**config.mk**
```make
export PLATFORM = asap7
export DESIGN_NAME = if_fetch_stage
export DESIGN_NICKNAME = d
export VERILOG_FILES = /design/src/rtl/if_fetch_stage.sv
export SDC_FILE = /design/constraint.sdc
export NUM_CORES = 1
export LEC_CHECK = 0
export ABC_AREA = 1
export BUFFER_PORTS_ARGS = -buffer_cell BUFx4_ASAP7_75t_R
export CAP_MARGIN = 20
export CORE_AREA = 1 1 21.6 21.8
export CORNER = BC
export CTS_CLUSTER_SIZE = 16
export DETAILED_ROUTE_END_ITERATION = 8
export DIE_AREA = 0 0 22.6 22.8
export PLACE_DENSITY_LB_ADDON = 0.15
export SYNTH_ARGS = -nofsm -noshare
export SYNTH_HDL_FRONTEND = slang
export SYNTH_SLANG_ARGS = --single-unit
```
**constraint.sdc**
```tcl
# times in ps, capacitances in fF
create_clock -name clk_i -period 230 [get_ports clk_i]
set_input_delay 23 -clock clk_i [delete_from_list [all_inputs] [get_ports clk_i]]
set_output_delay 23 -clock clk_i [all_outputs]
set_load 1 [all_outputs]
```
**src/rtl/if_fetch_stage.sv**
```systemverilog
`default_nettype none
// ============================================================================
// Module   : if_fetch_stage
// Brief    : Instruction-fetch stage with IF/ID register, stall buffer and
//            flush redirect, including draining of in-flight memory requests.
// Revision : 1.0 - initial release
// ============================================================================
module if_fetch_stage (
    input  logic        clk_i,
    input  logic        rst_i,
    input  logic        start_i,
    input  logic        stall_i,
    input  logic        flush_i,
    input  logic [31:0] branch_target_i,
    output logic        imem_req_o,
    output logic [31:0] imem_addr_o,
    input  logic        imem_ack_i,
    input  logic [31:0] imem_rdata_i,
    output logic [31:0] pc_o,
    output logic        ifid_valid_o,
    output logic [31:0] ifid_instr_o,
    output logic [31:0] ifid_pc4_o
);

    typedef enum logic [1:0] {
        S_IDLE  = 2'd0,
        S_FETCH = 2'd1,
        S_HOLD  = 2'd2,
        S_DRAIN = 2'd3
    } state_t;

    state_t      state_q, state_d;
    logic [31:0] pc_q, pc_d;
    logic [31:0] addr_q, addr_d;
    logic        valid_q, valid_d;
    logic [31:0] instr_q, instr_d;
    logic [31:0] pc4_q, pc4_d;
    logic [31:0] ibuf_q, ibuf_d;
    logic [31:0] ibuf_pc4_q, ibuf_pc4_d;
    logic [31:0] addr_plus4;

    assign addr_plus4 = addr_q + 32'd4;

    always_comb begin
        state_d    = state_q;
        pc_d       = pc_q;
        addr_d     = addr_q;
        valid_d    = valid_q;
        instr_d    = instr_q;
        pc4_d      = pc4_q;
        ibuf_d     = ibuf_q;
        ibuf_pc4_d = ibuf_pc4_q;
        case (state_q)
            S_IDLE: begin
                if (start_i) begin
                    state_d = S_FETCH;
                    addr_d  = pc_q;
                end
            end
            S_FETCH: begin
                if (imem_ack_i) begin
                    if (flush_i) begin
                        pc_d    = branch_target_i;
                        addr_d  = branch_target_i;
                        valid_d = 1'b0;
                    end else if (stall_i) begin
                        ibuf_d     = imem_rdata_i;
                        ibuf_pc4_d = addr_plus4;
                        pc_d       = addr_plus4;
                        state_d    = S_HOLD;
                    end else begin
                        instr_d = imem_rdata_i;
                        pc4_d   = addr_plus4;
                        valid_d = 1'b1;
                        pc_d    = addr_plus4;
                        addr_d  = addr_plus4;
                    end
                end else if (flush_i) begin
                    // Request stays on the bus; its data is dropped in DRAIN.
                    pc_d    = branch_target_i;
                    valid_d = 1'b0;
                    state_d = S_DRAIN;
                end
            end
            S_HOLD: begin
                if (flush_i) begin
                    pc_d    = branch_target_i;
                    addr_d  = branch_target_i;
                    valid_d = 1'b0;
                    state_d = S_FETCH;
                end else if (!stall_i) begin
                    instr_d = ibuf_q;
                    pc4_d   = ibuf_pc4_q;
                    valid_d = 1'b1;
                    addr_d  = pc_q;
                    state_d = S_FETCH;
                end
            end
            S_DRAIN: begin
                if (flush_i) begin
                    pc_d = branch_target_i;
                end
                if (imem_ack_i) begin
                    addr_d  = flush_i ? branch_target_i : pc_q;
                    state_d = S_FETCH;
                end
            end
            default: state_d = S_IDLE;
        endcase
    end

    always_ff @(posedge clk_i) begin
        if (rst_i) begin
            state_q    <= S_IDLE;
            pc_q       <= 32'd0;
            addr_q     <= 32'd0;
            valid_q    <= 1'b0;
            instr_q    <= 32'd0;
            pc4_q      <= 32'd0;
            ibuf_q     <= 32'd0;
            ibuf_pc4_q <= 32'd0;
        end else begin
            state_q    <= state_d;
            pc_q       <= pc_d;
            addr_q     <= addr_d;
            valid_q    <= valid_d;
            instr_q    <= instr_d;
            pc4_q      <= pc4_d;
            ibuf_q     <= ibuf_d;
            ibuf_pc4_q <= ibuf_pc4_d;
        end
    end

    assign imem_req_o   = (state_q == S_FETCH) || (state_q == S_DRAIN);
    assign imem_addr_o  = addr_q;
    assign pc_o         = pc_q;
    assign ifid_valid_o = valid_q;
    assign ifid_instr_o = instr_q;
    assign ifid_pc4_o   = pc4_q;

endmodule
`default_nettype wire

```
==> results of run 1 <==
==> cells by family (layout without fill, tap and decap cells) <==
logic type,count (synthesis),after routing,synth area share
AOI/OAI and AO/OA,534,534,0.341
and+or+nand+nor,374,374,0.205
buffers and inverters,274,581,0.0989
DFF,195,195,0.340
xor gates and xnor gates,16,16,0.0153
==> cell type report <==
type,instances,area (um2),share of cell area
clock buffer,19,3.88,0.0190
clock inverter,13,2.25,0.0110
inverter,171,7.70,0.0376
multi-input combinational,924,93.9,0.459
sequential,195,56.9,0.278
tap,152,4.43,0.0217
timing repair buffer,378,35.7,0.174
==> what timing repair did <==
item	CTS	global route
resized for setup	0	0
hold buffers	100	21
endpoints found under the hold margin	115	23
==> worst max-delay path: stages, from the launching register on <==
cell and delay, ps:
DFFHQNx1 51, NOR2x1 19, NAND2x1 22, NOR2x1 18, NAND2x2 16, NOR2x1 13
INVx1 10, NAND2x1 15, OAI21x1 16, NAND2x1 10, AOI21x1 11
==> power breakdown <==
group | switching, mW | internal (mW)
clock | 0.563 | 0.524
sequential | 0.0931 | 1.46
combinational | 0.711 | 0.612
==> cells in the mapped netlist (all sizes together) <==
cell / instances / area (um2)
OA211: 42 / 4.90
AND3: 38 / 3.44
OA21: 83 / 8.47
INV: 171 / 7.68
AOI221: 6 / 1.22
XOR2: 16 / 2.57
NOR2: 98 / 8.98
DFFHQN: 195 / 56.9
AO31: 1 / 0.233
NAND2: 186 / 16.7
AOI211: 9 / 1.57
OR2: 3 / 0.262
NAND3: 4 / 0.642
OAI21: 67 / 7.81
AND2: 42 / 3.67
AO21: 178 / 15.6
AOI21: 147 / 17.1
AO221: 1 / 0.146
BUF: 103 / 8.86
NOR3: 3 / 0.481
==> path summary, 6_finish.rpt <==
path / slack [ps] / cells after the start / end
worst min-delay path: 5 / 5 / imem_addr_o[5]
worst max-delay path: 11 / 10 / pc_o[21]
worst max register to register: 11 / 10 / pc_o[21]
worst min register to register: 36 / 1 / ibuf_pc4_q[2]
==> per-stage QoR <==
| stage | cell area, um2 | util |
|---|---|---|
| finish | 205 | 0.485 |
| global route | 205 | 0.485 |
| CTS | 203 | 0.481 |
| detailed placement | 190 | 0.449 |
| global placement | 190 | 0.449 |
| floorplan | 167 | - |
==> per-layer routing <==
layer	track usage	vias up
M1	-	5149
M2	0.250	7015
M3	0.187	645
M4	0.0394	118
M5	0.0208	0
M6	0	0
M7	0	-
==> flip-flops by register name, indices dropped and copies added, names as in the netlist <==
| name | cells |
|---|---|
| ifid_pc4_o | 32 |
| ibuf_pc4_q | 32 |
| state_q | 2 |
| ifid_valid_o | 1 |
| ifid_instr_o | 32 |
| imem_addr_o | 32 |
| ibuf_q | 32 |
| pc_o | 32 |
==> flow_summary.toml, run 1 <==
[place]
dp_hpwl_um = 3050
port_buffers = 199
gp_congestion = 0.548
dp.cells = 1699
place_ws_ps = 16.4

[worst_setup_path]
worstSetupStartpoint = "imem_addr_o[10]"
required_ps = 283
startpoint_type = "register"
path_class = "reg2reg"
cp_data_arrival_time_ps = 272
endpoint_kind = "register"
path_max_fanout = 4
reg2reg_from = "imem_addr_o[10]"

[clock_network]
clock_latency_ps = 68
clkSlewWorstSetupHoldPaths_ps = 16
cts_tree = "built"
postCtsSetupRepairBufs = 0
numCtsBuffers = 17
clock_sinks = 195
cts.path.max_buffers = 2
htreeDepth = 4
root_buffer = "BUFx4"

[synth]
syn_avg_cell_area_um2 = 0.120
syn_nets = 1463
ys_seq_elements = 195
synth_cell_types = 32
yosys_warnings = 1
yosysSeqAreaShare = 0.340
syn_area_um2 = 167
syn_inst = 1393

[sta]
finalWorstSetupSlack_ps = 11.1
max_clock_freq_mhz = 4570
whs_ps = 4.79
setup_viol_count_final = 0
rsz0062_at_grt = "no"
slew_violations = 0
fin_skew_ps = 5.16
post-route-period-util = 0.952
worstMarginPinSlew_ps = 157
fin_setup_tns_ps = 0
slew_headroom = 0.510
hold_viol = 0
fin_crit_ps = 219

[run]
cap_viol_max_count = 0

[status]
outcome = "finished, final reports clean"

[routing]
dr_wl_m3_um = 1960
m4_length_um = 373
routed_via_density = 6.98
drtIter0Drc = 186
route.top_layer_used = "M5"
drt-m2-wl_um = 1860
routed_wl_um = 4280
via_count = 12900
post_drt_wl_per_cell_um = 2.31
dr.pass1.iters = 4
drc_errors = 0
ant_nets = 0

[global_route]
grt_pass1_vias = 11800
overflow = 0
gr-usage-all-layers = 0.101
grt_pass1_wl_um = 6560
grt_max_degree = 107

[min_path]
hp-class = "in2reg"
hp-start = "branch_target_i[5]"

[floorplanning]
dieWidth_um = 22.6
initial_core_util = 0.396
rows = 76
ios = 200
coreArea_um2 = 422
floorplan.die.height_um = 22.8
die_area_um2 = 515

[finish]
final_nets = 1757
instances_no_fill = 1852
final_common_cell = "BUFx4"
final_cell_mix = "BUFx4, DFFHQNx1, AO21x1, NAND2x1, INVx1"
fillers = 2221
n_antenna_cell = 0
drive_gt1_frac = 0.366
area_delta_synth_final_pct = 22.3

[power_and_ir_drop]
irDropWorstVdd_mv = 7.31
p_leak_nw = 132
power.total_mw = 3.96
p_per_area_nw_per_um2 = 19400
Note: power is estimated with default switching activity, not from simulation.
==> run 2, diff against run 1 <==
--- a/config.mk
+++ b/config.mk
@@ -8,6 +8,8 @@
 export ABC_AREA = 1
 export BUFFER_PORTS_ARGS = -buffer_cell BUFx4_ASAP7_75t_R
 export CAP_MARGIN = 20
+export CELL_PAD_IN_SITES_DETAIL_PLACEMENT = 0
+export CELL_PAD_IN_SITES_GLOBAL_PLACEMENT = 1
 export CORE_AREA = 1 1 21.6 21.8
 export CORNER = BC
 export CTS_CLUSTER_SIZE = 16
==> constraint.sdc (replaced) <==
# times in ps, capacitances in fF
create_clock -name clk_i -period 192 [get_ports clk_i]
set_input_delay 19.2 -clock clk_i [delete_from_list [all_inputs] [get_ports clk_i]]
set_output_delay 19.2 -clock clk_i [all_outputs]
set_load 1 [all_outputs]
==> run 2 against run 1 <==
Against the previous run:
- the run now ends with negative setup slack unresolved
- first-iteration DRC count is 7.0% lower
- count of clock-buffer cells in the layout is 3 higher
- global-route usage about the same
- clock skew decreased by 0.38 ps
- clock power is 28% higher
- critical path depth shrank 2
- non-clock buffer count is 129 higher
==> flow_summary.toml, run 2 (same netlist as run 1, synthesis figures left out) <==
[status]
outcome = "finished, violations left"
violations = "negative setup slack"

[worst_setup_path]
path_max_fanout = 7
path_cells = "AO21x1, AO21x1, OAI21x1, NOR2x1, INVx3, BUFx12f, NOR2x1, AOI21x1"
worst_path_max_delay_cell = "DFFHQNx2"
path_class = "reg2reg"
startpoint_type = "register"
cp_slowest_stage_delay_ps = 55
r2r_slack_ps = -10
required_ps = 247
cp_data_arrival_time_ps = 257
worst-r2r-cell-count = 8
endpoint_kind = "register"

[sta]
post-route-period-util = 1.05
worstMarginPinSlew_ps = 192
fin_setup_tns_ps = -287
hold_viol = 0
max_clock_freq_mhz = 4950
slew_violations = 0
rsz0062_at_grt = "yes"
slew_headroom = 0.399
setup_viol_count_final = 66
finalWorstSetupSlack_ps = -10.1
fin_skew_ps = 4.78
whs_ps = 2.95
fin_crit_ps = 202

[routing]
via_count = 13400
ant_nets = 0
routed_wl_um = 4360
drc_errors = 0
drtIter0Drc = 173
dr.pass1.iters = 4
post_drt_wl_per_cell_um = 2.20
routed_via_density = 6.76

[finish]
final_common_cell = "BUFx4"
n_antenna_cell = 0
drive_gt1_frac = 0.440
final_nets = 1887
final_cell_mix = "BUFx4, DFFHQNx1, AO21x1, NAND2x1, INVx1"
area_delta_synth_final_pct = 32.9

[global_route]
grt_pass1_vias = 12400
use_m2 = 0.255
grt_max_degree = 90
top_usage_layer = "M2"
grt_pass1_wl_um = 6710
use_m3 = 0.193
gr-usage-all-layers = 0.101
use_m4 = 0.0233
overflow = 0

[clock_network]
clock_latency_ps = 66
htreeDepth = 4
numCtsBuffers = 17
root_buffer = "BUFx4"
clock_sinks = 195
clkSlewWorstSetupHoldPaths_ps = 14
cts_tree = "built"
cts.path.max_buffers = 2

[floorplanning]
rows = 76
die_area_um2 = 515
ios = 200
floorplan.die.height_um = 22.8
initial_core_util = 0.396
dieWidth_um = 22.6
coreArea_um2 = 422

[power_and_ir_drop]
irDropWorstVdd_mv = 7.90
clock_power_share = 0.270
internal_power_mw = 3.49
p_leak_nw = 156
p_switching_mw = 1.67
p_comb_frac = 0.370
p_per_area_nw_per_um2 = 23200
sw_frac_of_total = 0.324
seq_power_share = 0.360

[place]
gp_congestion = 0.557
port_buffers = 199
place_ws_ps = -10.4
dp_hpwl_um = 3200

[min_path]
hp-class = "in2reg"
min_path_cells = 5

[run]
cap_viol_max_count = 0
[run 2: area by class of cell]
cell class / instances / area [um2]
Fill cell: 2242 / 200
Clock buffer: 22 / 5.03
Timing Repair inverter: 1 / 0.0583
Clock inverter: 7 / 0.700
Sequential cell: 195 / 56.9
Tap cell: 152 / 4.43
Inverter: 171 / 7.96
Multi-Input combinational cell: 924 / 96.4
Timing Repair Buffer: 507 / 50.8
[run 2: worst max-delay path, delay by kind of cell, from the launching register on]
family | cells | cell delay [ps]
buf+inv | 2 | 38
compound gates | 4 | 57
simple gates | 2 | 30
flops | 1 | 55
[run 2: per-stage QoR]
stage	total power, mW	area, um2	cells	utilization
3_5_place_dp	3.60	199	1785	0.471
5_1_grt	5.31	222	1979	0.527
6_report	5.16	222	1979	0.527
2_1_floorplan	3.04	167	1393	-
3_3_place_gp	3.60	199	1785	0.471
4_1_cts	5.08	217	1949	0.513
[run 2: path summary, 6_finish.rpt]
kind / start / end
setup / recovery: state_q[1] / imem_addr_o[28]
hold / removal: flush_i / imem_addr_o[9]
setup reg to reg: state_q[1] / imem_addr_o[28]
hold reg to reg: ibuf_pc4_q[1] / ibuf_pc4_q[1]
[run 2: per-layer routing]
layer  share of wire  routed length, um
M7                 0                  0
M3              0.47               2040
M5             0.023                 99
M4             0.069                303
M6                 0                  0
M2              0.44               1920
[run 2: repair_timing]
item                                   in CTS  in global routing
gates cloned                                3                  2
hold buffers                              103                  6
setup endpoints to repair                 133                160
endpoints found under the hold margin     118                  6
gates resized for setup                    39                 58
pin swaps                                  51                 79
setup buffers                              29                 22
[run 2: power groups by stage]
stage,registers [mW],clock network (mW),logic [mW]
floorplan,1.90,0,1.14
CTS,1.86,1.41,1.81
finish,1.86,1.39,1.91
global placement,1.91,0,1.69
detailed placement,1.91,0,1.69
global route,1.86,1.46,1.99
